### config.mk
export PLATFORM = ihp-sg13g2
export DESIGN_NAME = gshare_predictor
export DESIGN_NICKNAME = d
export VERILOG_FILES = /design/src/rtl/bp_pkg.sv /design/src/rtl/bp_counter_table.sv /design/src/rtl/gshare_predictor.sv
export SDC_FILE = /design/constraint.sdc
export NUM_CORES = 1
export LEC_CHECK = 0
export BUFFER_PORTS_ARGS = -buffer_cell sg13g2_buf_2
export CORE_AREA = 20 20 251 254
export CTS_BUF_LIST = sg13g2_buf_8
export DETAILED_ROUTE_END_ITERATION = 8
export DIE_AREA = 0 0 271 274
export SLEW_MARGIN = 20
export SYNTH_ARGS = -nofsm -noshare
export SYNTH_HDL_FRONTEND = slang
export SYNTH_HIERARCHICAL = 1
export SYNTH_SLANG_ARGS = --single-unit
### constraint.sdc
create_clock -name clk -period 3.6 [get_ports clk]
set_clock_uncertainty 0.05 [all_clocks]
set_input_delay 0.72 -clock clk [delete_from_list [all_inputs] [get_ports clk]]
set_output_delay 0.72 -clock clk [all_outputs]
set_load 0.01 [all_outputs]
### src/rtl/bp_pkg.sv
// rtl/bp_pkg.sv - shared FSM type, counter constants and saturating step for the gshare predictor
package bp_pkg;

    typedef enum logic {
        INIT = 1'b0,
        RUN  = 1'b1
    } bp_state_e;

    // Widest counter the table supports; narrower counters live in the low bits.
    localparam int CTR_MAX_BITS = 4;

    // Strongly-taken value written to every entry during the INIT sweep.
    localparam logic [CTR_MAX_BITS-1:0] CTR_ALL_ONES = '1;

    // One saturating step of a ctr_bits-wide counter: up on taken, down otherwise.
    function automatic logic [CTR_MAX_BITS-1:0] sat_next(
        input logic [CTR_MAX_BITS-1:0] ctr,
        input logic                    taken,
        input int                      ctr_bits
    );
        logic [CTR_MAX_BITS-1:0] top;
        top = CTR_ALL_ONES >> (CTR_MAX_BITS - ctr_bits);
        if (taken) begin
            sat_next = (ctr >= top) ? top : ctr + 4'd1;
        end else begin
            sat_next = (ctr == 4'd0) ? 4'd0 : ctr - 4'd1;
        end
    endfunction

endpackage

### src/rtl/bp_counter_table.sv
// rtl/bp_counter_table.sv - saturating counter array with read port, read-modify-write update port and INIT sweep pointer
module bp_counter_table #(
    parameter int INDEX_BITS = 6,
    parameter int CTR_BITS   = 2
) (
    input  logic                  clk,
    input  logic                  rst,
    input  logic                  init_en,
    output logic                  init_last,
    input  logic [INDEX_BITS-1:0] rd_index,
    output logic [CTR_BITS-1:0]   rd_ctr,
    input  logic                  upd_en,
    input  logic [INDEX_BITS-1:0] upd_index,
    input  logic                  upd_taken
);
    import bp_pkg::*;

    localparam int ENTRIES = 1 << INDEX_BITS;

    logic [CTR_BITS-1:0]     ctr_mem [ENTRIES];
    logic [INDEX_BITS-1:0]   ptr;
    logic [CTR_MAX_BITS-1:0] upd_old;
    logic [CTR_MAX_BITS-1:0] upd_new;

    // Asynchronous read: the caller registers the result, so a write on the
    // same edge is seen only by the following request (read-before-write).
    assign rd_ctr    = ctr_mem[rd_index];
    assign init_last = (ptr == {INDEX_BITS{1'b1}});

    // Widen the entry being trained to the package width and take one saturating step.
    always_comb begin
        upd_old                 = '0;
        upd_old[CTR_BITS-1:0]   = ctr_mem[upd_index];
        upd_new                 = sat_next(upd_old, upd_taken, CTR_BITS);
    end

    // INIT sweep pointer: restarts at entry 0 on every reset.
    always_ff @(posedge clk) begin
        if (rst) begin
            ptr <= '0;
        end else if (init_en) begin
            ptr <= ptr + INDEX_BITS'(1);
        end
    end

    // Counter storage: sweep writes strongly-taken during INIT, training writes afterwards.
    always_ff @(posedge clk) begin
        if (!rst) begin
            if (init_en) begin
                ctr_mem[ptr] <= CTR_ALL_ONES[CTR_BITS-1:0];
            end else if (upd_en) begin
                ctr_mem[upd_index] <= upd_new[CTR_BITS-1:0];
            end
        end
    end

endmodule

### src/rtl/gshare_predictor.sv
// rtl/gshare_predictor.sv - gshare branch direction predictor: FSM, history, index hash, mispredict counter
module gshare_predictor #(
    parameter int INDEX_BITS = 6,
    parameter int CTR_BITS   = 2,
    parameter int HIST_BITS  = 4,
    parameter int PC_BITS    = 32
) (
    input  logic                  clk,
    input  logic                  rst,
    output logic                  busy,
    input  logic                  req_valid,
    input  logic [PC_BITS-1:0]    req_pc,
    output logic                  pred_valid,
    output logic                  pred_taken,
    output logic [INDEX_BITS-1:0] pred_index,
    input  logic                  upd_valid,
    input  logic [INDEX_BITS-1:0] upd_index,
    input  logic                  upd_taken,
    input  logic                  upd_pred,
    output logic [15:0]           mispredict_cnt
);
    import bp_pkg::*;

    bp_state_e             state_q;
    bp_state_e             state_d;
    logic                  init_en;
    logic                  init_last;
    logic                  req_fire;
    logic                  upd_fire;
    logic [INDEX_BITS-1:0] hist_ext;
    logic [INDEX_BITS-1:0] req_idx;
    logic [CTR_BITS-1:0]   rd_ctr;

    // Next-state and INIT/busy decode; requests and updates only act in RUN.
    always_comb begin
        state_d  = state_q;
        init_en  = 1'b0;
        busy     = 1'b0;
        req_fire = 1'b0;
        upd_fire = 1'b0;
        case (state_q)
            INIT: begin
                init_en = 1'b1;
                busy    = 1'b1;
                if (init_last) begin
                    state_d = RUN;
                end
            end
            RUN: begin
                req_fire = req_valid;
                upd_fire = upd_valid;
            end
            default: state_d = INIT;
        endcase
    end

    // State register: any reset restarts the INIT sweep.
    always_ff @(posedge clk) begin
        if (rst) begin
            state_q <= INIT;
        end else begin
            state_q <= state_d;
        end
    end

    generate
        if (HIST_BITS > 0) begin : g_hist
            logic [HIST_BITS-1:0] hist_q;
            logic [HIST_BITS:0]   hist_shift;

            assign hist_shift = {hist_q, upd_taken};

            // Non-speculative history: shifts only when a resolved branch returns.
            always_ff @(posedge clk) begin
                if (rst) begin
                    hist_q <= '0;
                end else if (upd_fire) begin
                    hist_q <= hist_shift[HIST_BITS-1:0];
                end
            end

            // Zero-extend history to the index width for the XOR hash.
            always_comb begin
                hist_ext                  = '0;
                hist_ext[HIST_BITS-1:0]   = hist_q;
            end
        end else begin : g_no_hist
            assign hist_ext = '0;
        end
    endgenerate

    // Word-aligned PC bits select the entry; bits outside the index are not hashed.
    assign req_idx = req_pc[INDEX_BITS+1:2] ^ hist_ext;

    generate
        if (PC_BITS > INDEX_BITS + 2) begin : g_pc_hi
            logic unused_pc;
            assign unused_pc = ^{req_pc[PC_BITS-1:INDEX_BITS+2], req_pc[1:0]};
        end else begin : g_pc_lo
            logic unused_pc;
            assign unused_pc = ^req_pc[1:0];
        end
    endgenerate

    bp_counter_table #(
        .INDEX_BITS (INDEX_BITS),
        .CTR_BITS   (CTR_BITS)
    ) u_table (
        .clk       (clk),
        .rst       (rst),
        .init_en   (init_en),
        .init_last (init_last),
        .rd_index  (req_idx),
        .rd_ctr    (rd_ctr),
        .upd_en    (upd_fire),
        .upd_index (upd_index),
        .upd_taken (upd_taken)
    );

    // Prediction register: one-cycle pulse, index and direction held until the next request.
    always_ff @(posedge clk) begin
        if (rst) begin
            pred_valid <= 1'b0;
            pred_taken <= 1'b0;
            pred_index <= '0;
        end else begin
            pred_valid <= req_fire;
            if (req_fire) begin
                pred_index <= req_idx;
                pred_taken <= rd_ctr[CTR_BITS-1];
            end
        end
    end

    // Saturating mispredict counter for performance monitoring.
    always_ff @(posedge clk) begin
        if (rst) begin
            mispredict_cnt <= '0;
        end else if (upd_fire && (upd_pred != upd_taken) && (mispredict_cnt != 16'hFFFF)) begin
            mispredict_cnt <= mispredict_cnt + 16'd1;
        end
    end

endmodule

[Word level (Yosys, flattened, before mapping)]
Memory sizes are Yosys's and may differ from the RTL's. A register that Yosys moved wholly into a read port is not among the register bits.
Cells that the tools add are included.
Word-level totals
  bits in registers: 34
  memory bits (writable): 128
  bits of input ports: 44
  output and inout bits: 25
  logic and storage cells: 37
  memories: 1
Cells by class
  add/sub/neg operators: 4
  $lt $le $gt $ge: 1
  equal/unequal tests: 3
  mux-type cells: 17
  bitwise operators: 1
  reductions and logical operators: 4
Memory list
  u_table.ctr_mem: words 64, width 2, read ports 2, clocked after memory_dff 1, write ports 1, RTL line bp_counter_table.sv:20  | logic [CTR_BITS-1:0] ctr_mem [ENTRIES];
Operators by type and width (count)
  $add 16x1->16 const B: 1
  $ne 16x16->1 const B: 1
  $mux 1: 12
  $mux 2: 4
  $add 6x1->6 const B: 1
  $eq 6x6->1 const B: 1
  $mux 6: 1
  $xor 6x4->6: 1
  $add 2x1->2 const B: 1
  $ge 2x2->1 const B: 1
  $logic_and 1x1->1: 2
  $logic_not 2->1: 1
  $reduce_or 2->1: 1
  $sub 2x1->2 const B: 1
  $ne 1x1->1: 1

[Longest topological paths before layout]
Gate-level depths: netlist (run 1).
  word-level depth: 7
  depth in mapped cells: 13
  mapped depth without buffers: 9

[By module]
The synthesis (run 1) kept the hierarchy.
By module, submodules not included
  bp_counter_table: instances 1, cells an instance 799, area an instance 15670.7 um^2, sequential area each 6564.5 um^2
  gshare_predictor: instances 1, cells an instance 166, area an instance 2721.6 um^2, sequential area each 1420.7 um^2

[Worst setup path after synthesis (run 1)]
No wires, ideal clock.
  kind: input-to-reg
  start: input port req_pc[4]
  end: register pred_taken (read register of u_table.ctr_mem)
  setup time: 0.126 ns
  arrival: 2.047 ns
  required time: 3.424 ns
  path slack: 1.377 ns
  stages: 8
  buffers on the path: 2
  cells stage by stage: xor2_1 buf_1 buf_1 mux4_1 mux4_1 mux4_1 nand2_1 a21oi_1
On the way
  longest elaborated chain between the ends: 1
RTL lines
  from (decl): RTL line gshare_predictor.sv:12  | input logic [PC_BITS-1:0] req_pc,
  $xor 6x4->6: RTL line gshare_predictor.sv:93  | assign req_idx = req_pc[INDEX_BITS+1:2] ^ hist_ext;
  to (decl): RTL line gshare_predictor.sv:14  | output logic pred_taken,
No other way between the ends.
A chain may end at the register's enable or synchronous reset.

[Final worst setup path (run 1)]
  start: input port upd_index[2]
  end: memory u_table.ctr_mem[14][0]
On the way
  longest elaborated chain between the ends: 5
  elaborated cells on any way between the ends: 10
  classes of those cells: add/sub: 2; order compare: 1; mux: 5; reduce/logical: 1; memory: 1
RTL lines
  from (decl): RTL line gshare_predictor.sv:17  | input logic [INDEX_BITS-1:0] upd_index,
  $mem_v2 64x2
  $sub 2x1->2 (tied with other cells): RTL line bp_pkg.sv:26  | sat_next = (ctr == 4'd0) ? 4'd0 : ctr - 4'd1;
  $mux 2, on equally long branches: RTL line bp_pkg.sv:26, bp_pkg.sv:24
  $mux 2: RTL line bp_pkg.sv:23  | if (taken) begin
  $mux 2 (no source line)
  to (decl): RTL line bp_counter_table.sv:20
Parallel ways exist; a longest one is shown, timed or not.

==> results by group, run 1 <==
Floorplanning
  – Die Wd: 271 um
  – I/O Pins: 69
  – Initial Util: 33.11%
  – Die ar.: 0.07425 mm2
  – Die Y-Extent: 274 um
  – N_taps: 0
  – Row Count: 61
  – Core Area: 0.05313 mm2

Power and ir drop
  – VDD IR max: 6950 uV
  – Logic pwr share: 7.0%
  – Seq pwr share: 57.9%
  – Static leakage: 2189 nW
  – PD cells: 226.1 mW/mm2
  – Pwr Total: 4.425 mW
  – Sw Share: 17.13%
  – Switch Pwr: 0.7581 mW
  – Clock share of power: 35.1%
  – Power Internal: 3.665 mW

Setup path
  – Crit path max-delay cell type: a221oi_1
  – Worst EP arrival: 2.77 ns
  – Max FO, Critical Path: 8
  – Critical path buffer and inverter count: 4
  – Setup CP Type: primary input to flop
  – Largest delay share family, worst path: buffers and inverters
  – Worst setup SP type: primary input
  – Worst path max stage delay: 0.28 ns
  – Crit-path cells: buf_2 -> buf_1 -> nor2b_2 -> nor2b_1 -> a221oi_1 -> a221oi_1 -> nand3_1 -> a21o_2 -> buf_1 -> buf_1 -> a21oi_1
  – Worst path most repeated cell: buf_1
  – Req. time, crit path: 3.73 ns
  – CP endpoint kind: flop

Timing
  – RSZ-0062 raised after global routing: no
  – Slew HR: 69.73%
  – Post-Route Setup TNS: 0 ns
  – Final Hold Vio Count: 0
  – Highest clock rate: 0.3786 GHz
  – Slew at the pin with the worst max-slew slack: 0.7589 ns
  – Final slew viol count: 0
  – Fin crit period: 2.641 ns
  – Final setup viols: 0
  – Fin crit share: 73.37%
  – Max-fanout violation count: 1

Detailed routing
  – Residual DRC: 0
  – Drt pass-1 iters: 4
  – Initial DRC count: 348
  – Routed wire length: 33,450 um
  – Routed vias/inst: 6.094
  – ANT nets after route: 0
  – WL per Instance: 27.62 um
  – Vias: 7,380

CTS
  – Clock root cell: buf_8
  – CTS tree: done
  – Number of H-tree levels: 5
  – Clk slew on worst S/H paths: 0.03 ns
  – Resized Gates After CTS: 0
  – CTS Buffer Depth: 3
  – Clk Latency, worst-skew pair: 0.31 ns
  – Clk sinks: 163
  – Num CTS Buffers: 49
  – Post-CTS setup buffers: 0
  – CTS Hold Bufs: 0

Run
  – Max Cap Viol: 0

Place
  – I/O Buffers: 42
  – Gp weighted congestion: 0.4683
  – Post-DP Area: 0.01840 mm2
  – HPWL after DPL: 25,430 um

GRT
  – Vias in the first global route: 7,628
  – Initial antenna violation count: 0
  – Pin count of the biggest net entering global routing: 17
  – First-pass GRT wire length: 51,850 um
  – Gr ovfl total: 0
  – Gr usage total: 5.965%

Cells and area
  – Design Area, Final: 0.01957 mm2
  – P&R area growth vs syn: 11.26%
  – Final #Nets: 1,254
  – Layout fillers: 3,339
  – Most frequent cells in the layout: nor2_1, dfrbpq_1, tiehi, buf_1, a21oi_1
  – Ratio of cells with drive above 1 in the final layout: 15.85%
  – Commonest non-fill, non-tap cell in the layout: nor2_1
  – Antenna cells: 0

Synth
  – Gate Count Post-Synth: 944
  – Mapped Area: 0.01759 mm2
  – Yosys warnings: 4
  – Synth Area per Inst: 18.64 um2

Min path
  – Hold crit path type: flop to flop

Status
  – Failing checks: max-fanout violations
  – Outcome: finished with violations
## cell type report
cell class	instances	area, um2	area share (%)
Timing Repair Buffer	136	1076	5.497
Tie cell	163	1183	6.044
Clock inverter	3	16.33	0.08343
Sequential cell	163	7985	40.80
Clock buffer	49	1156	5.905
Inverter	8	43.55	0.2225
Multi-Input combinational cell	689	8114	41.45
## tightest hold or removal path, stage by stage (launching register included)
cell	delay (ns)
dfrbpq_1	0.18
nand2_1	0.04
a21oi_1	0.05
## flip-flops by register name, indices dropped and copies added (netlist names)
signal / cells
g_hist.hist_q: 4
mispredict_cnt: 16
pred_index: 6
pred_taken: 1
pred_valid: 1
state_q: 1
u_table/ctr_mem: 128
u_table/ptr: 6
## path summary, 6_finish.rpt
| kind | start | end | slack, ns | depth (start not counted) |
|---|---|---|---|---|
| setup / recovery | upd_index[2] | u_table/ctr_mem[14][0] | 0.96 | 11 |
| hold / removal | pred_index[4] | pred_index[4] | 0.25 | 2 |
| setup reg to reg | state_q | u_table/ctr_mem[13][0] | 1.21 | 11 |
| hold reg to reg | pred_index[4] | pred_index[4] | 0.25 | 2 |
## power groups by stage
stage               sequential (mW)  combinational [mW]  clock [mW]
floorplan                      2.57               0.315           0
global placement               2.58               0.304           0
detailed placement             2.58               0.307           0
CTS                            2.56               0.308        1.57
global route                   2.57               0.339        1.66
finish                         2.56               0.310        1.55
## layer usage
metal / share of wire, % / vias to the layer above / GRT usage, % / wire [um]
Metal1: - / 3861 / - / -
Metal2: 52 / 3352 / 14.35 / 17310
Metal3: 46 / 167 / 9.881 / 15230
Metal4: 2.7 / 0 / 0.05158 / 919
Metal5: 0 / - / 0 / 0
## per-stage QoR
stage	utilization [%]	cells	worst slack, ns	hold slack, ns
detailed placement	34.64	1159	0.6552	0.2444
floorplan	-	1105	1.452	0.2310
global placement	34.64	1159	0.6376	0.2446
CTS	36.84	1211	0.9850	0.2539
global route	36.84	1211	0.8232	0.2648
finish	36.84	1211	0.9587	0.2499
Power figures use the tool's default switching activity.
==> run 2, diff against run 1 <==
- clock period: 3.6 -> 2.2 ns (I/O delays scaled with it)
==> results by group, run 2 (same netlist as run 1, synthesis figures left out) <==
Status
  – Outcome: finished with violations (unchanged)
  – Failing checks: max-fanout violations (unchanged)

CTS
  – Number of H-tree levels: 5 (unchanged)
  – Clock root cell: buf_8 (unchanged)
  – Clk sinks: 163 (unchanged)
  – CTS Hold Bufs: 0 (unchanged)
  – CTS Buffer Depth: 3 (unchanged)
  – Resized Gates After CTS: 0 (unchanged)
  – CTS tree: done (unchanged)
  – Post-CTS setup buffers: 0 (unchanged)
  – Num CTS Buffers: 49 (unchanged)
  – Clk slew on worst S/H paths: 0.02 ns (was 0.03 ns)
  – Clk Latency, worst-skew pair: 0.30 ns (was 0.31 ns)

Detailed routing
  – Initial DRC count: 374 (was 348)
  – ANT nets after route: 0 (unchanged)
  – WL per Instance: 27.46 um (was 27.62 um)
  – Drt pass-1 iters: 4 (unchanged)
  – WL Metal4: 1240 um (was 919 um)
  – Routed vias/inst: 6.044 (was 6.094)
  – Residual DRC: 0 (unchanged)
  – Metal2 WL: 17,530 um (was 17,310 um)
  – Routed wire length: 33,940 um (was 33,450 um)
  – Vias: 7,471 (was 7,380)
  – Metal3 WL: 15,180 um (was 15,230 um)

Timing
  – Fin crit share: 87.92%
  – Slew HR: 87.70% (was 69.73%)
  – Fin crit period: 1.934 ns
  – Final slew viol count: 0 (unchanged)
  – Slew at the pin with the worst max-slew slack: 0.3084 ns (was 0.7589 ns)
  – RSZ-0062 raised after global routing: no (unchanged)
  – Highest clock rate: 0.5170 GHz
  – Final setup viols: 0 (unchanged)
  – Max-fanout violation count: 1 (unchanged)
  – Fin Hold WS: 0.2468 ns (was 0.2499 ns)
  – Final Hold Vio Count: 0 (unchanged)

Floorplanning
  – Die Y-Extent: 274 um (unchanged)
  – I/O Pins: 69 (unchanged)
  – Row Count: 61 (unchanged)
  – Die Wd: 271 um (unchanged)
  – Initial Util: 33.11% (unchanged)
  – N_taps: 0 (unchanged)
  – Core Area: 0.05313 mm2 (unchanged)
  – Die ar.: 0.07425 mm2 (unchanged)

Power and ir drop
  – VDD IR max: 4306 uV (was 6950 uV)
  – Pwr Total: 7.282 mW (was 4.425 mW)
  – PD cells: 361.6 mW/mm2 (was 226.1 mW/mm2)
  – Static leakage: 2169 nW (was 2189 nW)

Cells and area
  – Commonest non-fill, non-tap cell in the layout: nor2_1 (unchanged)
  – Design Area, Final: 0.02014 mm2 (was 0.01957 mm2)
  – P&R area growth vs syn: 14.47% (was 11.26%)
  – Ratio of cells with drive above 1 in the final layout: 18.28% (was 15.85%)
  – Layout fillers: 3,291 (was 3,339)
  – Antenna cells: 0 (unchanged)
  – Final #Nets: 1,279 (was 1,254)
  – Post-route core utilization: 37.91% (was 36.84%)
  – Largest register FFs: 128 (unchanged)
  – Biggest register: u_table/ctr_mem (unchanged)
  – Most frequent cells in the layout: nor2_1, dfrbpq_1, tiehi, buf_1, a21oi_1 (unchanged)
  – Registers with the most flip-flops: u_table/ctr_mem x128, mispredict_cnt x16 (unchanged)
  – Non-Filler Instances: 1,236 (was 1,211)

Setup path
  – Worst path most repeated cell: buf_4 (was buf_1)
  – RR Startpoint: state_q (unchanged)
  – CP endpoint kind: flop (unchanged)
  – Max FO, Critical Path: 8 (unchanged)
  – Setup CP Type: primary input to flop (unchanged)
  – Worst EP arrival: 2.06 ns (was 2.77 ns)
  – Crit-path cells: buf_2 -> buf_4 -> mux4_1 -> mux2_1 -> a22oi_1 -> a22oi_1 -> and3_1 -> o21ai_1 -> buf_4 -> buf_4 -> a21oi_1 (was buf_2 -> buf_1 -> nor2b_2 -> nor2b_1 -> a221oi_1 -> a221oi_1 -> nand3_1 -> a21o_2 -> buf_1 -> buf_1 -> a21oi_1)
  – Crit path max-delay cell type: buf_4 (was a221oi_1)
  – Worst path max stage delay: 0.20 ns (was 0.28 ns)
  – Req. time, crit path: 2.32 ns (was 3.73 ns)
  – Worst setup SP type: primary input (unchanged)
  – Worst setup path start: upd_index[0] (was upd_index[2])

Place
  – I/O Buffers: 42 (unchanged)
  – Post-DP Area: 0.01897 mm2 (was 0.01840 mm2)
  – HPWL after DPL: 26,250 um (was 25,430 um)
  – Gp weighted congestion: 0.4614 (was 0.4683)
  – Dpl cells: 1,184 (was 1,159)

GRT
  – GRT busiest layer: Metal2 (unchanged)
  – Initial antenna violation count: 0 (unchanged)
  – Metal3 Usage GRT: 9.922% (was 9.881%)
  – First-pass GRT wire length: 52,600 um (was 51,850 um)
  – Metal4 usage: 0.1662% (was 0.05158%)
  – GR Util Metal2: 14.58% (was 14.35%)
  – Gr ovfl total: 0 (unchanged)
  – Gr usage total: 6.055% (was 5.965%)
  – Pin count of the biggest net entering global routing: 17 (unchanged)
  – Vias in the first global route: 7,617 (was 7,628)

Run
  – Max Cap Viol: 0 (unchanged)

Min path
  – Hold crit path type: flop to flop (unchanged)
  – Hold wc startpoint: pred_index[4] (unchanged)
==> run 2: area by class of cell <==
cell class | instances | area (um2) | share of cell area (%)
Timing Repair Buffer | 161 | 1640 | 8.145
Sequential cell | 163 | 7985 | 39.65
Clock buffer | 49 | 1156 | 5.739
Multi-Input combinational cell | 689 | 8114 | 40.29
Tie cell | 163 | 1183 | 5.874
Clock inverter | 3 | 16.33 | 0.08109
Inverter | 8 | 43.55 | 0.2162
==> run 2: metal layers <==
layer	vias to the layer above	share of wire [%]
Metal5	-	0
Metal4	0	3.7
Metal3	169	45
Metal2	3384	52
Metal1	3918	-
==> run 2: worst max-delay path: cells and delay by family <==
family	cells	cell delay, ns
buffers and inverters	4	0.66
muxes	2	0.29
and+or+nand+nor	1	0.13
AOI/OAI and AO/OA	4	0.53
==> run 2: worst paths after layout <==
| path | endpoint | depth (start not counted) | slack [ns] |
|---|---|---|---|
| setup reg to reg | u_table/ctr_mem[8][0] | 10 | 0.32 |
| setup / recovery | u_table/ctr_mem[15][1] | 11 | 0.27 |
| hold reg to reg | pred_index[4] | 2 | 0.25 |
| hold / removal | pred_index[4] | 2 | 0.25 |
==> run 2: per-stage QoR <==
stage                     setup WS [ns]  setup TNS [ns]
after floorplan                  0.3323               0
after global placement         0.007505               0
after detailed placement       -0.02542         -0.1572
after CTS                        0.3086               0
after global routing             0.1595               0
final                            0.2657               0
==> run 2: where the power goes <==
group	internal [mW]	total (mW)	switching, mW
Sequential	4.14	4.19	0.0499
Clock	1.63	2.52	0.890
Combinational	0.267	0.563	0.296
==> run 3, diff against run 2 <==
- CORE_AREA: 20 20 251 254 -> 20 20 213 216
- DIE_AREA: 0 0 271 274 -> 0 0 233 236
- PLACE_DENSITY: default -> 0.71
- TNS_END_PERCENT: default -> 50
==> results by group, run 3 (same netlist as run 1, synthesis figures left out) <==
Status
  – Outcome: finished with violations (unchanged)
  – Failing checks: max-fanout violations (unchanged)

Floorplanning
  – Core Area: 0.03711 mm2 (was 0.05313 mm2)
  – Die ar.: 0.05499 mm2 (was 0.07425 mm2)
  – Die Wd: 233 um (was 271 um)
  – Row Count: 51 (was 61)
  – I/O Pins: 69 (unchanged)
  – Initial Util: 47.41% (was 33.11%)
  – N_taps: 0 (unchanged)
  – Die Y-Extent: 236 um (was 274 um)

CTS
  – Clk sinks: 163 (unchanged)
  – CTS Buffer Depth: 3 (unchanged)
  – Num CTS Buffers: 49 (unchanged)
  – Post-CTS setup buffers: 0 (unchanged)
  – Clock root cell: buf_8 (unchanged)
  – Clk Latency, worst-skew pair: 0.31 ns (was 0.30 ns)
  – Clk slew on worst S/H paths: 0.03 ns (was 0.02 ns)
  – Resized Gates After CTS: 0 (unchanged)
  – CTS Hold Bufs: 0 (unchanged)
  – Number of H-tree levels: 5 (unchanged)
  – CTS tree: done (unchanged)

Cells and area
  – Layout fillers: 1,992 (was 3,291)
  – Non-Filler Instances: 1,231 (was 1,236)
  – Final #Nets: 1,274 (was 1,279)
  – Antenna cells: 0 (unchanged)
  – Most frequent cells in the layout: nor2_1, dfrbpq_1, tiehi, a21oi_1, nor3_1 (was nor2_1, dfrbpq_1, tiehi, buf_1, a21oi_1)
  – Design Area, Final: 0.02018 mm2 (was 0.02014 mm2)
  – Post-route core utilization: 54.38% (was 37.91%)
  – P&R area growth vs syn: 14.70% (was 14.47%)
  – Ratio of cells with drive above 1 in the final layout: 19.58% (was 18.28%)
  – Registers with the most flip-flops: u_table/ctr_mem x128, mispredict_cnt x16 (unchanged)
  – Biggest register: u_table/ctr_mem (unchanged)
  – Commonest non-fill, non-tap cell in the layout: nor2_1 (unchanged)
  – Largest register FFs: 128 (unchanged)

Timing
  – Final slew viol count: 0 (unchanged)
  – Final WS setup: 0.2223 ns (was 0.2657 ns)
  – Fin crit share: 89.89% (was 87.92%)
  – Fin crit period: 1.978 ns (was 1.934 ns)
  – Slew HR: 81.77% (was 87.70%)
  – Highest clock rate: 0.5056 GHz (was 0.5170 GHz)
  – Slew at the pin with the worst max-slew slack: 0.4570 ns (was 0.3084 ns)
  – Max-fanout violation count: 1 (unchanged)
  – Post-Route Setup TNS: 0 ns (unchanged)
  – Final setup viols: 0 (unchanged)
  – Final Hold Vio Count: 0 (unchanged)
  – RSZ-0062 raised after global routing: no (unchanged)

Detailed routing
  – Routed vias/inst: 6.019 (was 6.044)
  – Residual DRC: 0 (unchanged)
  – WL per Instance: 26.87 um (was 27.46 um)
  – Vias: 7,410 (was 7,471)
  – ANT nets after route: 0 (unchanged)
  – Routed wire length: 33,080 um (was 33,940 um)
  – Initial DRC count: 360 (was 374)
  – Drt pass-1 iters: 5 (was 4)

Run
  – Max Cap Viol: 0 (unchanged)

Min path
  – Hold path cells: 2 (unchanged)
  – Hold crit path type: flop to flop (unchanged)

GRT
  – Pin count of the biggest net entering global routing: 17 (unchanged)
  – Gr usage total: 8.159% (was 6.055%)
  – Gr ovfl total: 0 (unchanged)
  – First-pass GRT wire length: 51,990 um (was 52,600 um)
  – Initial antenna violation count: 0 (unchanged)
  – Vias in the first global route: 7,636 (was 7,617)

Place
  – Post-DP Area: 0.01901 mm2 (was 0.01897 mm2)
  – Gp weighted congestion: 0.4899 (was 0.4614)
  – Dpl cells: 1,179 (was 1,184)
  – Post-Place Setup Slack: -0.05501 ns (was -0.02542 ns)
  – I/O Buffers: 42 (unchanged)
  – HPWL after DPL: 25,150 um (was 26,250 um)

Setup path
  – Worst EP arrival: 2.11 ns (was 2.06 ns)
  – Max FO, Critical Path: 7 (was 8)
  – Worst setup SP type: primary input (unchanged)
  – Crit path max-delay cell type: a221oi_1 (was buf_4)
  – CP endpoint kind: flop (unchanged)
  – Setup CP Type: primary input to flop (unchanged)
  – FF-to-FF path depth: 10 (unchanged)
  – Worst path max stage delay: 0.29 ns (was 0.20 ns)
  – Req. time, crit path: 2.33 ns (was 2.32 ns)
  – Crit-path cells: buf_2 -> buf_1 -> nor2b_2 -> nor2b_1 -> a221oi_1 -> a221oi_1 -> nand3_1 -> a21o_2 -> buf_8 -> buf_2 -> a21oi_1 (was buf_2 -> buf_4 -> mux4_1 -> mux2_1 -> a22oi_1 -> a22oi_1 -> and3_1 -> o21ai_1 -> buf_4 -> buf_4 -> a21oi_1)

Power and ir drop
  – PD cells: 361.9 mW/mm2 (was 361.6 mW/mm2)
  – Static leakage: 1179 nW (was 2169 nW)
  – VDD IR max: 7893 uV (was 4306 uV)
run 3: worst paths after layout:
path | from | endpoint | slack [ns]
setup / recovery | upd_index[2] | u_table/ctr_mem[6][0] | 0.22
hold / removal | pred_index[5] | pred_index[5] | 0.25
setup reg to reg | state_q | u_table/ctr_mem[3][0] | 0.28
hold reg to reg | pred_index[5] | pred_index[5] | 0.25
run 3: final cells by class:
type / instances / area, um2 / area share (%)
clock inverter: 3 / 16.33 / 0.08093
timing repair buffer: 156 / 1680 / 8.327
inverter: 8 / 43.55 / 0.2158
multi-input combinational: 689 / 8114 / 40.21
clock buffer: 49 / 1156 / 5.728
tie: 163 / 1183 / 5.863
sequential: 163 / 7985 / 39.57
run 3: worst max-delay path: cells and delay by family:
family,cells,cell delay (ns)
buffers and inverters,4,0.55
and+or+nand+nor,3,0.45
AOI/OAI and AO/OA,4,0.66
run 3: where the power goes:
group          switching, mW  internal [mW]  total [mW]
Combinational          0.302          0.285       0.587
Clock                  0.890           1.63        2.52
Sequential            0.0479           4.14        4.19
run 3: per-stage QoR:
| step | hold slack [ns] | total power [mW] |
|---|---|---|
| 5_1_grt | 0.2529 | 7.514 |
| 3_5_place_dp | 0.2405 | 4.805 |
| 4_1_cts | 0.2475 | 7.328 |
| 6_report | 0.2450 | 7.303 |
| 2_1_floorplan | 0.2310 | 4.721 |
| 3_3_place_gp | 0.2387 | 4.798 |
run 3: routing by layer:
metal | vias up | wire, um | GRT usage, %
Metal2 | 3367 | 17540 | 20.67
Metal5 | - | 2 | 0
Metal1 | 3903 | - | -
Metal4 | 2 | 905 | 0.1288
Metal3 | 138 | 14630 | 12.76
